--- src/rtl/tut_control_unit.sv ---
// ============================================================================
// Module   : tut_control_unit
// Brief    : Hardwired T-state sequencer driving the tutorial DataPath strobes.
// Revision : 1.0 - initial release
// ============================================================================
`timescale 1ns/1ps
`default_nettype none

module tut_control_unit #(
    parameter int IMM_WIDTH = 16,
    parameter int CNT_WIDTH = 16
) (
    input  logic                 clock,
    input  logic                 clear,
    input  logic [31:0]          instr,
    input  logic                 instr_valid,
    output logic                 instr_ready,
    output logic                 RAin,
    output logic                 RBin,
    output logic                 RZin,
    output logic                 RAout,
    output logic                 RBout,
    output logic                 RZout,
    output logic [31:0]          RegisterAimmediate,
    output logic [31:0]          AddImmediate,
    output logic                 done,
    output logic                 illegal,
    output logic [CNT_WIDTH-1:0] instr_count
);

    typedef enum logic [1:0] {
        S_IDLE = 2'd0,
        S_T0   = 2'd1,
        S_T1   = 2'd2,
        S_DONE = 2'd3
    } state_t;

    localparam logic [3:0]           c_op_nop  = 4'd0;
    localparam logic [3:0]           c_op_ldi  = 4'd1;
    localparam logic [3:0]           c_op_addi = 4'd2;
    localparam logic [3:0]           c_op_mv   = 4'd3;
    localparam logic [CNT_WIDTH-1:0] c_cnt_one = 1;

    state_t               r_state;
    state_t               w_next;
    logic [31:0]          r_ir;
    logic [CNT_WIDTH-1:0] r_count;

    logic [3:0]  w_op;
    logic        w_dst;
    logic        w_src;
    logic [31:0] w_imm;
    logic        w_illegal;
    logic        w_unused_ir;

    assign w_op        = r_ir[31:28];
    assign w_dst       = r_ir[27];
    assign w_src       = r_ir[26];
    assign w_imm       = {{(32-IMM_WIDTH){r_ir[IMM_WIDTH-1]}}, r_ir[IMM_WIDTH-1:0]};
    assign w_illegal   = (w_op > c_op_mv) || ((w_op == c_op_ldi) && w_dst);
    assign w_unused_ir = &{1'b0, r_ir[25:IMM_WIDTH]};
    assign instr_count = r_count;

    always_ff @(posedge clock) begin
        if (clear) begin
            r_state <= S_IDLE;
            r_ir    <= '0;
            r_count <= '0;
        end else begin
            r_state <= w_next;
            if ((r_state == S_IDLE) && instr_valid) begin
                r_ir <= instr;
            end
            if (r_state == S_DONE) begin
                r_count <= r_count + c_cnt_one;
            end
        end
    end

    // Outputs depend only on r_state/r_ir; instr_valid steers next state alone.
    always_comb begin
        w_next             = r_state;
        instr_ready        = 1'b0;
        RAin               = 1'b0;
        RBin               = 1'b0;
        RZin               = 1'b0;
        RAout              = 1'b0;
        RBout              = 1'b0;
        RZout              = 1'b0;
        RegisterAimmediate = 32'h0;
        AddImmediate       = 32'h0;
        done               = 1'b0;
        illegal            = 1'b0;
        case (r_state)
            S_IDLE: begin
                instr_ready = 1'b1;
                if (instr_valid) begin
                    w_next = S_T0;
                end
            end
            S_T0: begin
                case (w_op)
                    c_op_nop: ;
                    c_op_ldi: begin
                        if (!w_dst) begin
                            RegisterAimmediate = w_imm;
                            RAin               = 1'b1;
                        end
                    end
                    c_op_addi: begin
                        AddImmediate = w_imm;
                        RZin         = 1'b1;
                        RAout        = !w_src;
                        RBout        = w_src;
                    end
                    c_op_mv: begin
                        // A move onto itself is a no-op; no bus transfer is made.
                        if (w_src != w_dst) begin
                            RAout = !w_src;
                            RBout = w_src;
                            RAin  = !w_dst;
                            RBin  = w_dst;
                        end
                    end
                    default: ;
                endcase
                w_next = (w_op == c_op_addi) ? S_T1 : S_DONE;
            end
            S_T1: begin
                RZout  = 1'b1;
                RAin   = !w_dst;
                RBin   = w_dst;
                w_next = S_DONE;
            end
            S_DONE: begin
                done    = 1'b1;
                illegal = w_illegal;
                w_next  = S_IDLE;
            end
            default: w_next = S_IDLE;
        endcase
    end

endmodule

`default_nettype wire

--- config.mk ---
export PLATFORM = asap7
export DESIGN_NAME = tut_control_unit
export DESIGN_NICKNAME = d
export VERILOG_FILES = /design/src/rtl/tut_control_unit.sv
export SDC_FILE = /design/constraint.sdc
export NUM_CORES = 1
export LEC_CHECK = 0
export ABC_AREA = 1
export BUFFER_PORTS_ARGS = -buffer_cell BUFx2_ASAP7_75t_R
export CAP_MARGIN = 10
export CORE_ASPECT_RATIO = 1.2
export CORE_MARGIN = 1.2
export CORE_UTILIZATION = 41
export CORNER = TC
export DETAILED_ROUTE_END_ITERATION = 6
export PLACE_DENSITY_LB_ADDON = 0.05
export SLEW_MARGIN = 20
export SYNTH_ARGS = -nofsm -noshare
export SYNTH_HDL_FRONTEND = slang
export SYNTH_SLANG_ARGS = --single-unit
--- constraint.sdc ---
# times in ps, capacitances in fF
create_clock -name clock -period 332 [get_ports clock]
set_input_delay 66.4 -clock clock [delete_from_list [all_inputs] [get_ports clock]]
set_output_delay 66.4 -clock clock [all_outputs]
set_load 2 [all_outputs]
==> results of run 1 <==
synthesized netlist by cell type, drive strengths merged, types with 4 or more instances:
cell | count | area [um^2]
INV | 64 | 2.858
AND4 | 4 | 0.4082
OA211 | 24 | 2.799
BUF | 44 | 3.295
DFFHQN | 40 | 11.66
AOI21 | 5 | 0.5832
NOR2 | 24 | 2.391
OAI21 | 5 | 0.5832
OA21 | 6 | 0.6124
AO21 | 9 | 0.7873
AND3 | 24 | 2.100
NAND2 | 30 | 2.799
AND2 | 25 | 2.304
kinds of logic (layout without fill, tap and decap cells):
group / Yosys count / count (layout)
simple gates: 112 / 112
compound gates: 51 / 51
flops: 40 / 40
buf+inv: 108 / 204
what timing repair did:
| action | CTS | global route |
|---|---|---|
| pin swaps | 0 | 1 |
| cloned | 0 | 2 |
| setup buffers | 6 | 3 |
| resized for setup | 4 | 21 |
| setup endpoints to repair | 63 | 63 |
| hold buffers | 0 | 0 |
critical path: stages (launching register included):
cell	delay (ps)
DFFHQNx1	63
NAND2x1	19
NOR2x1	18
AND3x2	39
BUFx4f	25
AND2x2	21
BUFx2	20
sequential cells by signal (all words and copies together) (netlist names):
name / flops
instr_count: 16
r_state: 2
r_ir: 22
report_power, final:
| group | leakage (nW) | total [mW] | internal (mW) | switching [mW] |
|---|---|---|---|---|
| sequential | 8.91 | 0.159 | 0.155 | 0.00425 |
| clock | 0.716 | 0.0755 | 0.0310 | 0.0446 |
| combinational | 35.7 | 0.0735 | 0.0340 | 0.0394 |
| total | 45.4 | 0.308 | 0.220 | 0.0883 |
per-stage QoR:
stage	TNS (ps)	utilization	hold slack, ps
after floorplan	0	-	55.51
after global placement	0	0.5218	57.19
after detailed placement	0	0.5218	58.68
after CTS	-153.5	0.5379	41.04
after global routing	-66.04	0.5505	40.15
final	0	0.5505	42.20
final timing paths:
kind	cells past startpoint	slack, ps	from	end
worst max-delay path	6	7	r_ir[31]	AddImmediate[13]
worst min-delay path	3	42	clear	instr_count[3]
worst max register to register	6	81	r_state[0]	r_ir[29]
worst min register to register	1	57	instr_count[3]	instr_count[3]
final cells by class:
cell class                 instances  area (um^2)
clock buffer                       7       0.6415
fill                             522        36.10
inverter                          64        2.872
multi-input combinational        163        16.62
sequential                        40        11.66
tap                               72        2.100
timing repair buffer             133        10.31
metal layers:
metal | GRT usage | up-vias | part of all wire
M6 | 0 | 0 | 0
M3 | 0.1336 | 137 | 0.45
M1 | - | 1131 | -
M7 | 0 | - | 0
M2 | 0.1304 | 1296 | 0.36
M5 | 0.03701 | 0 | 0.092
M4 | 0.03800 | 73 | 0.099
==> results_dict.tcl, run 1 <==
set metrics [dict create \
    fin_area_um2 44.21 \
    final_cell_mix "BUFx2 (111), INVx1 (60), DFFHQNx1 (40), NAND2x1 (27)" \
    core_area_um2 80.31 \
    grt_pass1_vias 2601 \
    slew_headroom 0.6872 \
    synth_compound_area_frac 0.1643 \
    clock_latency_ps 53 \
    clk_path_buf_depth 2 \
    dr_wl_m4_um 74 \
    yosysSeqAreaShare 0.3423 \
    p_total_mw 0.3079 \
    wl_per_cell_um 1.566 \
    grt_pass1_wl_mm 1.168 \
    ir_drop_mv 1.742 \
    cts_made_buffers 5 \
    h-tree-depth 2 \
    required_ps 266 \
    cts_tree "built" \
    synth-seq-cells 40 \
    netlist_instances 311 \
    wl_m3_um 339 \
    finalCritPeriodShare 0.9797 \
    dp_cells 461 \
    fp-row-count 36 \
    leakagePower_nw 45.36 \
    clk_pin_slew_ps 36 \
    nNetsFinal 442 \
    num_vias 2637 \
    setup_violations 0 \
    run_status "finished, final reports clean" \
    drive_gt1_frac 0.5184 \
    synth_nets 346 \
    critical_path_arrival_ps 259 \
    cts_sinks 40 \
    crit_path_start_kind "register" \
    dieHeight_um 12.39 \
    ys_warn_count 1 \
    drtIter0Drc 63 \
    io_pins 124 \
    synthXorXnorAreaFrac 0 \
    diodes 0 \
    yosys.area_share.simple 0.3128 \
    portBuffers 113 \
    synth_comb_area_leader "simple AND/OR/NAND/NOR gates" \
    track_usage 0.06870 \
    skew_ps 4.580 \
    cp-end-kind "output port" \
    crit_path_max_fanout 7 \
    via_per_inst 5.505 \
    report.final.slew_viol_count 0 \
    synthFlopType "DFFHQNx1" \
    cellPowerDensity_nw_per_um2 6966 \
    dp_hpwl_um 590.6 \
    layout.cells.most_common "BUFx2" \
    postPlaceCellArea_um2 41.90 \
    fin_ws_ps 6.750 \
    antenna_left 0 \
    rsz0062_at_grt "yes" \
    m2_length_um 267 \
    pre_cts_ws_ps 35.20 \
    period_needed_ps 325.2 \
    netlist-cell-type-count 23 \
    syn-cell-area_um2 34.07 \
    worst_pin_slew_ps 100.1 \
    syn_area_per_cell_um2 0.1096 \
    gr-total-overflow 0 \
    root_buffer "BUFx2" \
    finalWirelength_um 750 \
    drc_errors 0 \
    die_x_um 10.72 \
    grt_max_degree 35 \
    hold_viol 0 \
    die_area_um2 132.8 \
    drv_cap 0 \
    worst-setup-path-type "register to output port" \
    area.growth.synth_to_final_pct 29.74 \
    initial_core_util 0.4243 \
    fin_cells 479 \
    hold_path.class "primary input to register" \
    async_flop_share 0 \
    fmax_mhz 3075 \
    dr.pass1.iters 3 \
    synthAdderAreaFrac 0 \
    routabilityCongestion 0.5302 \
]
No activity file was read; power rests on OpenSTA's default activity.
==> run 2, diff against run 1 <==
CELL_PAD_IN_SITES_DETAIL_PLACEMENT = 1   (was unset)
CELL_PAD_IN_SITES_GLOBAL_PLACEMENT = 1   (was unset)
CORE_UTILIZATION = 35   (was 41)
==> run 2 against run 1 <==
Effect of this change:
- core utilization is 6.6 points lower
- first-iteration DRC count is 3.2% higher
- sequential cell count stayed put
- routed wire length is 8.8% higher
- sequential power about the same
- clock-buffer cell count is the same
- global-route usage decreased by 0.49 points
- non-clock buffer count shrank 5
- register-to-register slack gained 9.7 ps
- die area up 13%
- largest power group unchanged
- highest routed layer unchanged
==> results_dict.tcl, run 2 (synthesized netlist as in run 1, its figures left out) <==
set metrics [dict create \
    run_status "finished, final reports clean" \
    required_ps 266 \
    cts_tree "built" \
    io_pins 124 \
    crit_path_max_fanout 17 \
    core_area_um2 94.39 \
    switching_share 0.2897 \
    layout.cells.most_common "BUFx2" \
    rsz0062_at_grt "yes" \
    worst-setup-path-type "register to output port" \
    hp-start "clear" \
    power_frac_comb 0.239 \
    portBuffers 113 \
    grt_max_degree 45 \
    top_register "r_ir" \
    r2r-start "r_state[0]" \
    setup_violations 0 \
    initial_core_util 0.3610 \
    worst_pin_slew_ps 92.43 \
    fin_area_um2 45.72 \
    leakagePower_nw 50.41 \
    die_x_um 11.41 \
    h-tree-depth 2 \
    finalWirelength_um 816 \
    cpMostUsedCell "AND3x4" \
    fmax_mhz 3095 \
    drv_cap 0 \
    skew_ps 5.701 \
    grt_pass1_vias 2709 \
    power.switching_mw 0.08931 \
    drc_errors 0 \
    report.final.slew_viol_count 0 \
    cp-end-kind "output port" \
    seqPwrFrac 0.515 \
    largest_register_ffs 22 \
    fp-row-count 39 \
    final_cell_mix "BUFx2 (90), INVx1 (60), DFFHQNx1 (40), NAND2x1 (27), BUFx3 (25)" \
    root_buffer "BUFx2" \
    critical_path_arrival_ps 257 \
    antenna_left 0 \
    area.growth.synth_to_final_pct 34.19 \
    drtIter0Drc 65 \
    path_buf_inv 2 \
    hold-worst-slack_ps 42.36 \
    wl_per_cell_um 1.700 \
    routabilityCongestion 0.4961 \
    dr.pass1.iters 2 \
    clk_pin_slew_ps 36 \
    reg2reg_slack_ps 91 \
    diodes 0 \
    slowest_delay_ps 62 \
    internal-power_mw 0.2189 \
    cellPowerDensity_nw_per_um2 6742 \
    nNetsFinal 437 \
    clock_latency_ps 53 \
    dp_hpwl_um 640.6 \
    slew_headroom 0.7112 \
    final-seq-area_um2 11.66 \
    multiInputGateArea_um2 17.07 \
    finalCritPeriodShare 0.9732 \
    path_cells "NAND2x1 -> INVx1 -> AND3x4 -> AND3x4 -> BUFx2" \
    num_vias 2716 \
    cts_hold_repair.buffers 0 \
    num-fill-cells 722 \
    crit_path_start_kind "register" \
    cts_sinks 40 \
    drive_gt1_frac 0.5100 \
    critPathLaunch "r_ir[31]" \
    die_area_um2 150.7 \
    ir_drop_mv 2.087 \
    p_clk_frac 0.246 \
    gr-total-overflow 0 \
    postPlaceCellArea_um2 42.19 \
    cts_made_buffers 5 \
    p_total_mw 0.3083 \
    dieHeight_um 13.21 \
    clk_path_buf_depth 2 \
    period_needed_ps 323.1 \
    hold_viol 0 \
    grt_pass1_wl_mm 1.269 \
    track_usage 0.06379 \
    cp_top_family "simple AND/OR/NAND/NOR gates" \
    cpMaxStageDelayCell "DFFHQNx1" \
    via_per_inst 5.658 \
    hold_path.class "primary input to register" \
]
-- run 2: cell types whose count changed in the layout (fill, tap and decap cells not counted), sizes merged --
cell and delta:
BUF -5
-- run 2: timing repair --
| action | CTS | global route |
|---|---|---|
| pin swaps | 0 | 2 |
| endpoints found under the setup margin | 63 | 46 |
| resized for setup | 3 | 71 |
| gates cloned | 0 | 1 |
| setup buffers | 5 | 0 |
-- run 2: path summary, 6_finish.rpt --
check / endpoint / depth (start not counted)
worst min register to register: instr_count[3] / 1
worst min-delay path: instr_count[3] / 3
worst max register to register: instr_count[13] / 7
worst max-delay path: RegisterAimmediate[27] / 5
-- run 2: power by group through the flow --
stage	clock (mW)	combinational (mW)	sequential, mW
after floorplan	0	0.0501	0.166
after global placement	0	0.0661	0.165
after detailed placement	0	0.0668	0.166
after CTS	0.0782	0.0700	0.158
after global routing	0.0814	0.0785	0.159
final	0.0758	0.0738	0.159
-- run 2: area by class of cell --
| class | count | area share |
|---|---|---|
| Tap cell | 78 | 0.04974 |
| Multi-Input combinational cell | 163 | 0.3734 |
| Clock buffer | 7 | 0.01403 |
| Sequential cell | 40 | 0.2551 |
| Inverter | 64 | 0.06282 |
| Timing Repair Buffer | 128 | 0.2449 |
-- run 2: worst reg2reg max path, delay by kind of cell (launching register included) --
kind / cells / stage delay [ps]
and+or+nand+nor: 5 / 114
DFF: 1 / 64
buffers and inverters: 1 / 30
AOI/OAI and AO/OA: 1 / 20
-- run 2: routing by layer --
layer	GRT usage	up-vias	wire length, um	part of all wire
M6	0	0	0	0
M7	0	-	0	0
M3	0.1374	150	402	0.49
M5	0.03204	0	60	0.074
M4	0.02884	82	67	0.082
M1	-	1121	-	-
M2	0.1122	1363	287	0.35
-- run 2: stage by stage --
stage	cells	worst slack (ps)	TNS [ps]	util
global route	480	-2.990	-78.76	0.4844
CTS	479	-8.513	-209.8	0.4594
detailed placement	467	29.49	0	0.4470
global placement	467	33.69	0	0.4470
finish	480	8.905	0	0.4844
floorplan	311	19.56	0	-
==> run 3, diff against run 2 <==
ABC_AREA = unset   (was 1)
CELL_PAD_IN_SITES_DETAIL_PLACEMENT = unset   (was 1)
CELL_PAD_IN_SITES_GLOBAL_PLACEMENT = unset   (was 1)
CORE_UTILIZATION = 41   (was 35)
==> run 3 against run 2 <==
Effect of this change:
- the flow now finishes with violations (setup timing)
- routed wire length decreased by 10%
- die area decreased by 16%
- design area decreased by 4.2%
- clock skew decreased by 0.082 ps
- critical endpoint is now RegisterAimmediate[3]
- final cell count decreased by 9.6%
- sequential cell count unchanged
- synthesized cell count decreased by 13%
- clock-buffer cell count increased by 1
- maximum frequency decreased by 8.9%
==> results_dict.tcl, run 3 <==
set metrics [dict create \
    setup_violations 65 \
    yosysMostFrequentCell "BUFx2" \
    worst-setup-path-type "register to output port" \
    multiInputGateArea_um2 16.26 \
    fin_cells 434 \
    nNetsFinal 398 \
    synth_common_cells "BUFx2 (42), DFFHQNx1 (40), NOR2x1 (38), NAND2x1 (32), INVx1 (27)" \
    async_flop_share 0 \
    synth_nets 306 \
    syn_area_per_cell_um2 0.1176 \
    die_x_um 10.45 \
    hold_viol 0 \
    final-seq-area_um2 11.66 \
    root_buffer "BUFx2" \
    clk_path_buf_depth 2 \
    skew_ps 5.618 \
    drc_errors 0 \
    die_area_um2 126.0 \
    netlist-cell-type-count 23 \
    fin_ws_ps -22.60 \
    slew_headroom 0.7892 \
    synth.area.top_cells "DFFHQNx1 (37%), NOR2x1 (10%), BUFx2 (9.6%)" \
    ir_drop_mv 2.420 \
    io_pins 124 \
    fin_area_um2 43.81 \
    yosysTopAreaCell "DFFHQNx1" \
    dp_hpwl_um 561.9 \
    num_vias 2528 \
    crit_path_max_fanout 7 \
    hold-worst-slack_ps 18.52 \
    cts_tree "built" \
    synth-seq-cells 40 \
    clock_latency_ps 55 \
    largest_register_ffs 22 \
    cts_sinks 40 \
    path_cells "NAND2x1 -> OR4x1 -> OR3x2 -> BUFx4f -> NOR2x1 -> BUFx2" \
    cp_top_family "simple AND/OR/NAND/NOR gates" \
    clk_pin_slew_ps 42 \
    path_buf_inv 2 \
    final_cell_mix "BUFx2 (82), DFFHQNx1 (40), BUFx3 (40), NAND2x1 (32)" \
    track_usage 0.07063 \
    drtIter0Drc 26 \
    final_util 0.5801 \
    dr.pass1.iters 3 \
    fin_setup_tns_ps -1105 \
    area.growth.synth_to_final_pct 37.47 \
    routabilityCongestion 0.5132 \
    portBuffers 113 \
    diodes 0 \
    cpMaxStageDelayCell "DFFHQNx1" \
    dp_cells 417 \
    run_status "finished with violations" \
    cellPowerDensity_nw_per_um2 8576 \
    drive_gt1_frac 0.5385 \
    synth.top_cell.area_share 0.3660 \
    syn-cell-area_um2 31.87 \
    top_register "r_ir" \
    hold_path.class "primary input to register" \
    grt_pass1_wl_mm 1.164 \
    gr-total-overflow 0 \
    synthFlopType "DFFHQNx1" \
    cts_made_buffers 5 \
    required_ps 266 \
    finalCritPeriodShare 1.068 \
    violations "setup timing" \
    yosysSeqAreaShare 0.3660 \
    antenna_left 0 \
    initial_core_util 0.4220 \
    num-fill-cells 462 \
    via_per_inst 5.825 \
    leakagePower_nw 46.33 \
    worst_pin_slew_ps 67.45 \
    report.final.slew_viol_count 0 \
    crit_path_start_kind "register" \
    rsz0062_at_grt "yes" \
    period_needed_ps 354.6 \
    grt_max_degree 24 \
    finalWirelength_um 731 \
    fmax_mhz 2820 \
    wl_per_cell_um 1.684 \
    dieHeight_um 12.06 \
    fp-row-count 35 \
    netlist_instances 271 \
    postPlaceCellArea_um2 39.53 \
    grt_pass1_vias 2519 \
    critical_path_arrival_ps 288 \
    slowest_delay_ps 65 \
    core_area_um2 75.52 \
    layout.cells.most_common "BUFx2" \
    cp-end-kind "output port" \
    drv_cap 0 \
    ys_warn_count 1 \
    h-tree-depth 2 \
]
## run 3: worst register-to-register path, delay by kind of cell (launching register included)
family,cells,stage delay (ps)
AND/OR/NAND/NOR,4,191
flip-flops,1,65
buffers and inverters,2,51
## run 3: power by group
group          switching [mW]  internal [mW]  total, mW
Clock                  0.0507         0.0803      0.131
Sequential             0.0138          0.157      0.171
Combinational          0.0360         0.0377     0.0738
## run 3: logic make-up (layout without fill, tap and decap cells)
family / Yosys count / in the layout / synth area share
simple gates: 113 / 114 / 0.3216
compound gates: 43 / 43 / 0.1592
buf+inv: 75 / 167 / 0.1532
flops: 40 / 40 / 0.3660
## run 3: final cells by class
class,instances,area share
Tap cell,70,0.04659
Sequential cell,40,0.2662
Clock buffer,8,0.03095
Multi-Input combinational cell,157,0.3710
Timing Repair Buffer,132,0.2572
Inverter,27,0.02795
## run 3: timing repair
action | 4_1_cts | 5_1_grt
gates resized for setup | 40 | 34
setup buffers | 6 | 0
hold buffers | 0 | 0
gates cloned | 3 | 0
endpoints found under the hold margin | 0 | 0
pin swaps | 4 | 1
setup endpoints to repair | 66 | 68
## run 3: path summary, 6_finish.rpt
check                                    start                    end  slack (ps)  cells past startpoint
worst max-delay path                  r_ir[30]  RegisterAimmediate[3]         -23                      6
worst min-delay path                     clear         instr_count[9]          19                      2
worst max register to register      r_state[0]        instr_count[15]          25                      6
worst min register to register  instr_count[5]         instr_count[5]          68                      2
## run 3: through the flow
step	power [mW]	setup slack [ps]
floorplan	0.2259	16.32
global placement	0.2418	17.10
detailed placement	0.2419	15.60
CTS	0.3747	-24.36
global route	0.3854	-33.31
finish	0.3757	-22.60
## run 3: layer usage
layer	vias to the layer above	GRT usage	wire length [um]
M4	68	0.02901	53
M5	0	0.03122	53
M7	-	0	0
M2	1270	0.1377	276
M1	1049	-	-
M3	141	0.1461	347
M6	0	0	0
